[src/rtl/apb_pkg.sv]
// Shared definitions for the 8-bit peripheral bus: state encoding used by
// both the requester and apb_slave, plus default bus widths.
package apb_pkg;

  localparam int APB_ADDR_W = 8;
  localparam int APB_DATA_W = 8;

  typedef enum logic [1:0] {
    IDLE   = 2'b00,
    SETUP  = 2'b01,
    ACCESS = 2'b10
  } apb_state_e;

endpackage

[src/rtl/apb_timeout_cnt.sv]
// Wait-state counter for the ACCESS phase. Clear has priority over enable;
// the count saturates at TIMEOUT and tc flags that terminal value.
module apb_timeout_cnt #(
  parameter int TIMEOUT = 16
) (
  input  logic clk,
  input  logic rst,
  input  logic clr,
  input  logic en,
  output logic tc
);

  localparam int CW = (TIMEOUT < 1) ? 1 : $clog2(TIMEOUT + 1);
  localparam logic [CW-1:0] TC_VAL = CW'(TIMEOUT);

  logic [CW-1:0] cnt_q;
  logic [CW-1:0] cnt_d;

  assign tc = (cnt_q == TC_VAL);

  // Next count: clear, count up while enabled, hold at terminal value.
  always_comb begin
    cnt_d = cnt_q;
    if (clr) begin
      cnt_d = '0;
    end else if (en && !tc) begin
      cnt_d = cnt_q + 1'b1;
    end
  end

  // Count register with synchronous reset.
  always_ff @(posedge clk) begin
    if (rst) begin
      cnt_q <= '0;
    end else begin
      cnt_q <= cnt_d;
    end
  end

endmodule

[src/rtl/apb_master.sv]
// Single-outstanding APB requester. One command at a time is accepted on the
// cmd port (valid/ready: a transfer happens at a posedge where both are high;
// the requester holds valid and payload stable until then), sequenced through
// SETUP and ACCESS, and answered with a one-cycle rsp_valid pulse. ACCESS is
// bounded by a wait-state timeout; pready wins if it arrives on the last
// allowed cycle. Every output comes straight from a flop.
module apb_master
  import apb_pkg::*;
#(
  parameter int ADDR_W  = APB_ADDR_W,
  parameter int DATA_W  = APB_DATA_W,
  parameter int TIMEOUT = 16
) (
  input  logic              clk,
  input  logic              preset,
  input  logic              cmd_valid,
  output logic              cmd_ready,
  input  logic              cmd_write,
  input  logic [ADDR_W-1:0] cmd_addr,
  input  logic [DATA_W-1:0] cmd_wdata,
  output logic              rsp_valid,
  output logic [DATA_W-1:0] rsp_rdata,
  output logic              rsp_err,
  output logic              psel0,
  output logic              penable,
  output logic              pwrite,
  output logic [ADDR_W-1:0] paddr,
  output logic [DATA_W-1:0] pwdata,
  input  logic              pready,
  input  logic              pslverr,
  input  logic [DATA_W-1:0] prdata
);

  apb_state_e        state_q, state_d;
  logic              cmd_ready_q, cmd_ready_d;
  logic              rsp_valid_q, rsp_valid_d;
  logic [DATA_W-1:0] rsp_rdata_q, rsp_rdata_d;
  logic              rsp_err_q, rsp_err_d;
  logic              psel0_q, psel0_d;
  logic              penable_q, penable_d;
  logic              pwrite_q, pwrite_d;
  logic [ADDR_W-1:0] paddr_q, paddr_d;
  logic [DATA_W-1:0] pwdata_q, pwdata_d;

  logic cnt_clr;
  logic cnt_en;
  logic cnt_tc;

  apb_timeout_cnt #(
    .TIMEOUT(TIMEOUT)
  ) u_timeout_cnt (
    .clk (clk),
    .rst (preset),
    .clr (cnt_clr),
    .en  (cnt_en),
    .tc  (cnt_tc)
  );

  // The APB address/data/direction flops double as the command latch: they
  // are loaded at the handshake and held until the transfer ends.
  always_comb begin
    state_d     = state_q;
    cmd_ready_d = cmd_ready_q;
    rsp_valid_d = 1'b0;
    rsp_rdata_d = '0;
    rsp_err_d   = 1'b0;
    psel0_d     = psel0_q;
    penable_d   = penable_q;
    pwrite_d    = pwrite_q;
    paddr_d     = paddr_q;
    pwdata_d    = pwdata_q;
    cnt_clr     = 1'b0;
    cnt_en      = 1'b0;

    case (state_q)
      IDLE: begin
        if (cmd_valid && cmd_ready_q) begin
          state_d     = SETUP;
          cmd_ready_d = 1'b0;
          psel0_d     = 1'b1;
          penable_d   = 1'b0;
          pwrite_d    = cmd_write;
          paddr_d     = cmd_addr;
          pwdata_d    = cmd_wdata;
        end
      end

      SETUP: begin
        state_d   = ACCESS;
        penable_d = 1'b1;
        cnt_clr   = 1'b1;
      end

      ACCESS: begin
        if (pready || cnt_tc) begin
          state_d     = IDLE;
          cmd_ready_d = 1'b1;
          psel0_d     = 1'b0;
          penable_d   = 1'b0;
          pwrite_d    = 1'b0;
          paddr_d     = '0;
          pwdata_d    = '0;
          rsp_valid_d = 1'b1;
          if (pready) begin
            rsp_err_d = pslverr;
            if (!pwrite_q && !pslverr) begin
              rsp_rdata_d = prdata;
            end
          end else begin
            rsp_err_d = 1'b1;
          end
        end else begin
          cnt_en = 1'b1;
        end
      end

      default: begin
        state_d     = IDLE;
        cmd_ready_d = 1'b1;
        psel0_d     = 1'b0;
        penable_d   = 1'b0;
        pwrite_d    = 1'b0;
        paddr_d     = '0;
        pwdata_d    = '0;
      end
    endcase
  end

  // FSM state and all registered outputs, synchronous active-high reset.
  always_ff @(posedge clk) begin
    if (preset) begin
      state_q     <= IDLE;
      cmd_ready_q <= 1'b1;
      rsp_valid_q <= 1'b0;
      rsp_rdata_q <= '0;
      rsp_err_q   <= 1'b0;
      psel0_q     <= 1'b0;
      penable_q   <= 1'b0;
      pwrite_q    <= 1'b0;
      paddr_q     <= '0;
      pwdata_q    <= '0;
    end else begin
      state_q     <= state_d;
      cmd_ready_q <= cmd_ready_d;
      rsp_valid_q <= rsp_valid_d;
      rsp_rdata_q <= rsp_rdata_d;
      rsp_err_q   <= rsp_err_d;
      psel0_q     <= psel0_d;
      penable_q   <= penable_d;
      pwrite_q    <= pwrite_d;
      paddr_q     <= paddr_d;
      pwdata_q    <= pwdata_d;
    end
  end

  assign cmd_ready = cmd_ready_q;
  assign rsp_valid = rsp_valid_q;
  assign rsp_rdata = rsp_rdata_q;
  assign rsp_err   = rsp_err_q;
  assign psel0     = psel0_q;
  assign penable   = penable_q;
  assign pwrite    = pwrite_q;
  assign paddr     = paddr_q;
  assign pwdata    = pwdata_q;

endmodule

[config.mk]
export PLATFORM = asap7
export DESIGN_NAME = apb_master
export DESIGN_NICKNAME = d
export VERILOG_FILES = /design/src/rtl/apb_pkg.sv /design/src/rtl/apb_timeout_cnt.sv /design/src/rtl/apb_master.sv
export SDC_FILE = /design/constraint.sdc
export NUM_CORES = 1
export LEC_CHECK = 0
export BUFFER_PORTS_ARGS = -buffer_cell BUFx2_ASAP7_75t_R
export CAP_MARGIN = 20
export CORE_MARGIN = 1
export CORE_UTILIZATION = 37
export CORNER = BC
export CTS_BUF_LIST = BUFx4_ASAP7_75t_R
export CTS_CLUSTER_DIAMETER = 5
export CTS_CLUSTER_SIZE = 12
export DETAILED_ROUTE_END_ITERATION = 16
export GPL_ROUTABILITY_DRIVEN = 0
export MAX_ROUTING_LAYER = M5
export PLACE_DENSITY = 0.69
export SLEW_MARGIN = 40
export SYNTH_ARGS = -nofsm -noshare
export SYNTH_HDL_FRONTEND = slang
export SYNTH_HIERARCHICAL = 1
export SYNTH_MINIMUM_KEEP_SIZE = 0
export SYNTH_SLANG_ARGS = --single-unit
[constraint.sdc]
# times in ps, capacitances in fF
create_clock -name clk -period 270 [get_ports clk]
set_input_delay 0 -clock clk [delete_from_list [all_inputs] [get_ports clk]]
set_output_delay 0 -clock clk [all_outputs]
set_load 1 [all_outputs]
==> results of run 1 <==
[critical path, cell delays in order (launching register included)]
cell and delay, ps:
DFFHQNx1 51, AND5x1 28, NOR2x1 14, AND3x1 31
INVx3 9, OR5x1 40, XNOR2x1 19, AND2x4 14
[cells by family (layout without fill, tap and decap cells)]
family | after synthesis | in the layout | synth area share [%]
and+or+nand+nor | 47 | 47 | 22.0
AOI/OAI and AO/OA | 25 | 25 | 14.5
xor gates and xnor gates | 2 | 2 | 1.68
buffers and inverters | 45 | 187 | 11.5
DFF | 36 | 36 | 50.3
[routing by layer]
metal,vias to the layer above,wire (um),global-route usage (%)
M1,785,-,-
M4,31,44,3.35
M7,-,0,-
M6,0,0,-
M3,101,211,13.1
M2,933,173,12.9
M5,0,26,2.88
[final cells by class]
| type | instances | area [um2] |
|---|---|---|
| flip-flops and latches | 36 | 10.5 |
| repair buffers | 140 | 10.2 |
| inverters | 39 | 1.76 |
| clock inverters | 3 | 0.190 |
| clock buffers | 5 | 0.510 |
| multi-input cells | 74 | 7.95 |
| fillers | 297 | 21.6 |
| well taps | 54 | 1.57 |
[worst max-delay path by stage]
stage                     slack, ps                      to              startpoint
after CTS                        62  u_timeout_cnt/cnt_q[4]  u_timeout_cnt/cnt_q[0]
after floorplan                  66  u_timeout_cnt/cnt_q[4]  u_timeout_cnt/cnt_q[0]
after global placement           61  u_timeout_cnt/cnt_q[4]  u_timeout_cnt/cnt_q[0]
after global routing             57  u_timeout_cnt/cnt_q[4]  u_timeout_cnt/cnt_q[0]
after detailed placement         58  u_timeout_cnt/cnt_q[4]  u_timeout_cnt/cnt_q[0]
final                            61  u_timeout_cnt/cnt_q[4]  u_timeout_cnt/cnt_q[0]
[power by group through the flow]
stage | clock network (uW) | registers, uW | logic (uW)
4_1_cts | 121 | 223 | 80.8
3_5_place_dp | 0 | 230 | 55.5
6_report | 118 | 223 | 81.0
2_1_floorplan | 0 | 230 | 36.3
5_1_grt | 126 | 224 | 85.0
3_3_place_gp | 0 | 230 | 55.5
[sequential cells by signal, indices dropped and copies added, names as in the netlist]
register and flops:
rsp_rdata 8, psel0 1, rsp_err 1, pwdata 8, pwrite 1, rsp_valid 1, paddr 8, state_q 2
cmd_ready 1, u_timeout_cnt/cnt_q 5
[repair_timing]
item,in CTS,in global routing
hold buffers,81,0
hold endpoints to repair,28,0
endpoints found under the setup margin,0,0
[layout by cell type (no fill, tap or decap), drive strengths merged]
cell type,instances
INV,42
OA211,1
XNOR2,2
OR3,2
OR5,1
AND3,16
AO21,1
OAI21,2
AND5,1
NAND2,1
AO32,17
DFFHQN,36
OA21,2
BUF,145
OR4,1
AND2,3
NOR2,22
AOI21,1
AOI211,1
[metrics by stage]
step                hold WS (ps)  instance area, um2  util [%]  total power, uW  setup WS (ps)
floorplan                 -0.538                20.8         -              266           65.8
global placement            11.3                26.1      48.0              286           60.7
detailed placement          11.4                26.1      48.0              286           58.0
CTS                         1.44                32.7      60.2              425           61.7
global route                1.04                32.7      60.2              435           57.3
finish                      1.78                32.7      60.2              423           61.5
==> impl_metrics.ini, run 1 <==
[layout]
stdcell_count = 351
finalNetCount = 326
drive_above_1_share_pct = 56.6
syn2layout_area_growth_pct = 56.8
antennaDiodeCount = 0

[floorplan]
dieArea_um2 = 90.4
num_rows = 27
die_width_um = 9.51
die_h_um = 9.51
core_area_um2 = 54.3
io-pin-count = 60
start_util_pct = 38.4

[critical_path]
end_kind = flop
path_class = flop to flop
worstPathArrival_ps = 249
r2r_cells = 7
regToRegEndpoint = u_timeout_cnt/cnt_q[4]
startpoint_type = flop
ff2ff_setup_slack_ps = 61
crit_path_max_fanout = 6
r2r_start = u_timeout_cnt/cnt_q[0]
critPathRequiredTime_ps = 310

[power]
power.switching_uw = 111
leakagePower_uw = 0.0192
power.clock.fraction_pct = 28.0
powerDensity_nw_per_um2 = 12900
peakVddDrop_v = 0.00311
seqPwrFrac_pct = 52.8
p_comb_share_pct = 19.2
swShare_pct = 26.3
p_int_uw = 311

[min_path]
hold_path_class = input port to flop
hold_path_startpoint = prdata[5]
hold_depth = 5
min_to = rsp_rdata[5]

[logic_synthesis]
synth_area_per_cell_um2 = 0.135
yosysTopAreaCellShare_pct = 50.3
ys_types = 27
synth_area_um2 = 20.8
synth_nets = 185
synth_seq_cells = 36
synthTopCellsByCount = DFFHQNx1, INVx1, NOR2x1, AND3x1, AO32x1
ys_async_sr_fraction_pct = 0
yosys-top-cells-area = DFFHQNx1, NOR2x1, INVx1
synthFlopType = DFFHQNx1
yosys_warnings = 33
yosysSeqAreaShare_pct = 50.3
synthCells = 155
yosysTopAreaCell = DFFHQNx1

[routing]
drt-pass1-iter-count = 3
drc = 0
drt-initial-drc-count = 23
via_per_inst = 5.27
routedWlPerCell_um = 1.30
antenna_left = 0
dr_total_vias = 1850
drt-total-wl_um = 456

[timing]
period_minus_slack_ps = 209
rsz0062_at_grt = no
max_freq_mhz = 4800
slew_headroom_pct = 71.5
worst_pin_slew_ps = 91.3
hold_viol = 0
final-setup-viol-count = 0
period_share_pct = 77.2
skew_ps = 2.00
finalMaxSlewViolations = 0
finalSetupTns_ps = 0

[cts]
cts_max_level = 2
clk_pin_slew_ps = 17
cts_buffers = 5
cts-resized-gates = 0
clockBufferDepth = 2
clk_latency_ps = 41
cts_tree = built
cts.sinks = 36
cts-root-buf = BUFx4
postCtsSetupRepairBufs = 0

[global_route]
grt_first_pass_wirelength_um = 762
grt_max_degree = 22
grt_use_total_pct = 8.58
grt_pass1_vias = 1886
overflow = 0

[status]
status = finished, final reports clean

[place]
dp_hpwl_um = 291
port-buffer-count = 59
dp_cells = 262

[run]
maxCapViolCount = 0
No activity file was read; power rests on OpenSTA's default activity.
==> run 2: changes to the inputs <==
- ABC_AREA: default -> 1
- clock period: 270 -> 190 ps (I/O delays scaled with it)
==> run 2 against run 1 <==
  * Global-route usage down 0.51 points
  * Largest power group unchanged
  * Die area up 21%
  * Sequential cell count unchanged
  * Count of clock-buffer cells in the layout up 1
  * Final area up 21%
  * Clock power up 43%
  * First-iteration DRC count down 13%
  * Combinational power up 120%
  * Critical endpoint is now u_timeout_cnt/cnt_q[3]
  * Highest routed layer unchanged
  * Core utilization down 4.1 points
  * Sequential power up 43%
  * Synthesized area up 27%
  * Synthesized cell count up 28%
  * Largest cell class is now multi-input gates
==> impl_metrics.ini, run 2 <==
[status]
status = finished, final reports clean

[min_path]
hold_path_class = input port to flop
hold_depth = 6
hold_path_startpoint = cmd_valid
min_to = psel0

[timing]
fin_ws_ps = 3.18
hold_viol = 0
finalMaxSlewViolations = 0
max_freq_mhz = 5350
period_minus_slack_ps = 187
worst_pin_slew_ps = 89.6
slew_headroom_pct = 72.0
rsz0062_at_grt = yes
skew_ps = 2.12
final-setup-viol-count = 0
period_share_pct = 98.3

[power]
seqPwrFrac_pct = 47.7
p_int_uw = 468
swShare_pct = 29.8
leakagePower_uw = 0.0257
powerDensity_nw_per_um2 = 16900
power.switching_uw = 199
p_comb_share_pct = 27.0
peakVddDrop_v = 0.00438
power.clock.fraction_pct = 25.3

[logic_synthesis]
synth_nets = 228
yosysSeqAreaShare_pct = 39.6
synth_seq_cells = 36
synthTopCellsByCount = INVx1, DFFHQNx1, NAND2x1, OAI21x1, NAND3x1
synthCells = 198
synth_area_um2 = 26.5
yosysTopAreaCellShare_pct = 39.6
yosysMostFrequentCell = INVx1
ys_async_sr_fraction_pct = 0
synth_area_per_cell_um2 = 0.134
synthFlopType = DFFHQNx1
yosys_warnings = 33
yosys-top-cells-area = DFFHQNx1, NAND3x1, OAI21x1
ys_types = 21
yosysTopAreaCell = DFFHQNx1

[critical_path]
startpoint_type = flop
regToRegEndpoint = u_timeout_cnt/cnt_q[3]
path_class = flop to flop
r2r_cells = 12
end_kind = flop
ff2ff_setup_slack_ps = 3
worstPathArrival_ps = 219
crit_path_max_fanout = 3
critPathRequiredTime_ps = 223
r2r_start = u_timeout_cnt/cnt_q[1]

[routing]
antenna_left = 0
drt-initial-drc-count = 20
drt-pass1-iter-count = 4
drc = 0
dr_total_vias = 2095
via_per_inst = 5.06
drt-total-wl_um = 535
routedWlPerCell_um = 1.29

[cts]
clk_latency_ps = 40
clockBufferDepth = 2
cts-root-buf = BUFx4
cts_max_level = 2
cts.sinks = 36
clk_pin_slew_ps = 16
cts_tree = built
cts_buffers = 5

[floorplan]
io-pin-count = 60
start_util_pct = 37.6
num_rows = 31
core_area_um2 = 70.5
die_width_um = 10.5
dieArea_um2 = 109
die_h_um = 10.5

[global_route]
grt_pass1_vias = 2117
grt_first_pass_wirelength_um = 881
grt_max_degree = 19
grt_use_total_pct = 8.07
overflow = 0

[place]
dp_hpwl_um = 367
preCtsSetupSlack_ps = -1.46
port-buffer-count = 59
place_area_um2 = 32.3

[layout]
final_cell_mix = BUFx2, DFFHQNx1, INVx1
layout_commonest_cell = BUFx2
final_cell_area_um2 = 39.6
syn2layout_area_growth_pct = 49.4
antennaDiodeCount = 0
finalNetCount = 382
drive_above_1_share_pct = 53.4

[run]
maxCapViolCount = 0
## run 2: cell count changes in the layout (fill, tap and decap cells not counted), moves of 3 or more
cell	previous run	this run
OAI21x1	2	22
AO32x1	10	0
BUFx3	0	11
NAND3x1	0	18
AND3x1	14	0
NOR2x1	22	14
NOR2x2	0	6
AND4x1	0	8
NAND2x1	0	22
NAND2x2	1	4
AOI21x1	1	7
AO32x2	7	0
BUFx2	140	144
## run 2: through the flow
step	utilization [%]	std cells	power, uW	hold WS [ps]	TNS, ps
floorplan	-	198	440	0.693	-3.08
global placement	45.9	318	473	12.9	0
CTS	55.6	410	670	3.59	0
finish	56.1	414	667	4.10	0
detailed placement	45.9	318	473	13.1	-1.46
global route	56.1	414	686	3.72	-0.879
## run 2: logic make-up (layout without fill, tap and decap cells)
family	Yosys count	count (layout)	share of synthesized area, %
AO/OA/AOI/OAI	30	30	13.2
buffers and inverters	51	205	11.9
flip-flops	36	36	39.6
AND/OR/NAND/NOR	81	81	35.2
## run 2: cell type report
class | count | area (um2)
Timing Repair Buffer | 156 | 11.6
Clock inverter | 1 | 0.0583
Fill cell | 382 | 31.0
Tap cell | 62 | 1.81
Clock buffer | 6 | 0.612
Multi-Input combinational cell | 111 | 13.0
Sequential cell | 36 | 10.5
Inverter | 42 | 1.98
## run 2: timing repair
item	CTS	global route
setup endpoints to repair	0	1
setup buffers	0	4
hold buffers	85	0
resized for setup	0	0
endpoints found under the hold margin	31	0
## run 2: worst max-delay path by stage
stage | startpoint | to | slack [ps] | depth (start not counted)
CTS | u_timeout_cnt/cnt_q[0] | u_timeout_cnt/cnt_q[3] | 2 | 12
floorplan | u_timeout_cnt/cnt_q[0] | u_timeout_cnt/cnt_q[3] | -3 | 13
detailed placement | u_timeout_cnt/cnt_q[0] | u_timeout_cnt/cnt_q[3] | -1 | 12
global route | u_timeout_cnt/cnt_q[1] | u_timeout_cnt/cnt_q[3] | -0.9 | 12
finish | u_timeout_cnt/cnt_q[1] | u_timeout_cnt/cnt_q[3] | 3 | 12
global placement | u_timeout_cnt/cnt_q[0] | u_timeout_cnt/cnt_q[3] | 0.7 | 12
## run 2: power by group through the flow
stage	Sequential [uW]	Combinational (uW)	Clock, uW
5_1_grt	318	188	179
3_5_place_dp	328	145	0
2_1_floorplan	326	114	0
4_1_cts	318	180	172
3_3_place_gp	328	145	0
6_report	318	180	169
## run 2: layer usage
layer  track usage (%)  wire length [um]  up-vias
M7                   -                 0        -
M2                11.3               196     1064
M6                   -                 0        0
M3                13.3               270       87
M5                2.94                29        0
M1                   -                 -      915
M4                2.57                37       29
## run 2: critical path: stages, from the launching register on
cell and delay [ps]:
DFFHQNx1 45, NAND2x2 15, NOR2x2 10, AND2x4 17, INVx3 6, NAND2x2 7, NOR2x1 10, INVx2 7
OR2x6 19, NOR2x2 10, AND2x4 16, NOR2x2 8, NOR2x2 7
==> run 3: changes to the inputs <==
- CORE_ASPECT_RATIO: default -> 1.75
==> run 3 against run 2 <==
  * Fmax rose by 0.72%
  * Clock power increased by 4%
  * Global-route usage rose by 0.45 points
  * Power is 0.68% higher
  * Sequential power about the same
  * Die area up 1.2%
  * Highest routed layer unchanged
  * Clock skew fell by 0.28 ps
  * Largest power group unchanged
  * Hold slack worse by 1.9 ps
  * Non-clock buffer count shrank 3
==> impl_metrics.ini, run 3 (synthesized netlist as in run 2, its figures left out) <==
[global_route]
grt_max_degree = 19
grt_pass1_vias = 2233
grt_first_pass_wirelength_um = 913
use_m3_pct = 15.5
top_usage_layer = M3
grt_use_total_pct = 8.52
use_m2_pct = 10.6
overflow = 0
grtUsagem4_pct = 1.62

[power]
powerDensity_nw_per_um2 = 16800
peakVddDrop_v = 0.00450
leakagePower_uw = 0.0256

[timing]
slew_headroom_pct = 70.9
period_share_pct = 97.6
max_freq_mhz = 5390
period_minus_slack_ps = 185
final-setup-viol-count = 0
hold_viol = 0
worst_pin_slew_ps = 93.1
finalMaxSlewViolations = 0
finalSetupTns_ps = 0
hold_slack_ps = 2.17
skew_ps = 1.84

[critical_path]
slowest_delay_ps = 45
critPathRequiredTime_ps = 225
startpoint_type = flop
worstPathCellList = NAND2x2 -> NOR2x2 -> AND2x4 -> INVx3 -> NAND2x2 -> NOR2x1 -> INVx2 -> OR2x6 -> NOR2x2 -> AND2x4 -> NOR2x2 -> NOR2x2
end_kind = flop
crit_path_max_fanout = 3
crit_family = simple AND/OR/NAND/NOR gates
worstPathArrival_ps = 221
timing.critical_path.buf_inv = 2
worst-path-stages = 12
r2r_cells = 12
cpMostUsedCell = NOR2x2
path_class = flop to flop
slowest_stage = DFFHQNx1

[min_path]
hold_path_class = input port to flop
hold_depth = 6

[floorplan]
die_h_um = 13.2
dieArea_um2 = 111
num_rows = 41
die_width_um = 8.39
core_area_um2 = 69.9
start_util_pct = 37.9
io-pin-count = 60

[status]
status = finished, final reports clean

[place]
place_area_um2 = 32.9
port-buffer-count = 59
dp_hpwl_um = 367

[routing]
wl_m2_um = 162
m4_length_um = 30
drt-initial-drc-count = 7
dr_total_vias = 2083
drt-pass1-iter-count = 2
drt-total-wl_um = 537
via_per_inst = 4.82
drc = 0
m3_length_um = 309
antenna_left = 0
routedWlPerCell_um = 1.24

[layout]
final_cell_area_um2 = 40.0
final_cell_mix = BUFx2, DFFHQNx1, INVx1
drive_above_1_share_pct = 53.1
fillers = 391
antennaDiodeCount = 0
layout_commonest_cell = BUFx2
syn2layout_area_growth_pct = 51.1
finalNetCount = 379

[cts]
cts_max_level = 2
cts-root-buf = BUFx4
clockBufferDepth = 2
clk_pin_slew_ps = 17
cts.sinks = 36
clk_latency_ps = 41
cts_tree = built
cts_buffers = 5

[run]
maxCapViolCount = 0
==> run 3: cell count changes in the layout (fill, tap and decap cells not counted), sizes merged <==
cell,previous run,this run
BUF,162,158
INV,43,45
==> run 3: area by class of cell <==
cell class	count	area [um2]	share of cell area [%]
clock buffers	5	0.510	1.28
clock inverters	3	0.219	0.547
inverters	42	1.98	4.96
multi-input cells	111	13.0	32.5
flip-flops and latches	36	10.5	26.2
well taps	82	2.39	5.98
repair buffers	153	11.4	28.5
==> run 3: worst paths after layout <==
check	start	endpoint	slack (ps)
worst min register to register	cmd_ready	cmd_ready	37
worst min-delay path	cmd_valid	psel0	2
worst max register to register	u_timeout_cnt/cnt_q[1]	u_timeout_cnt/cnt_q[3]	5
worst max-delay path	u_timeout_cnt/cnt_q[1]	u_timeout_cnt/cnt_q[3]	5
==> run 3: layer usage <==
layer	share of wire [%]	vias to the layer above
M1	-	910
M3	58	95
M7	0	-
M2	30	1035
M6	0	0
M4	5.6	43
M5	6.5	0
==> run 3: per-stage QoR <==
step / utilization, % / setup slack [ps] / power [uW] / cells
6_report: 57.2 / 4.51 / 671 / 432
5_1_grt: 57.2 / -0.00784 / 693 / 432
4_1_cts: 56.8 / 3.61 / 676 / 429
3_5_place_dp: 47.0 / -1.01 / 474 / 337
3_3_place_gp: 47.0 / 0.368 / 473 / 337
2_1_floorplan: - / -3.08 / 440 / 198
==> run 3: worst register-to-register path: cells and delay by family, from the launching register on <==
kind / cells / stage delay (ps)
AND/OR/NAND/NOR: 10 / 122
flip-flops: 1 / 45
buffers and inverters: 2 / 13
==> run 3: power breakdown <==
part	leakage (uW)	switching, uW	internal (uW)
registers	0.00587	8.22	309
logic	0.0192	99.2	79.8
clock network	0.000527	104	70.9
total	0.0256	212	459
==> run 3: what timing repair did <==
action,CTS,global route
hold endpoints to repair,31,0
resized for setup,0,0
setup endpoints to repair,0,1
setup buffers,0,3
hold buffers,84,0
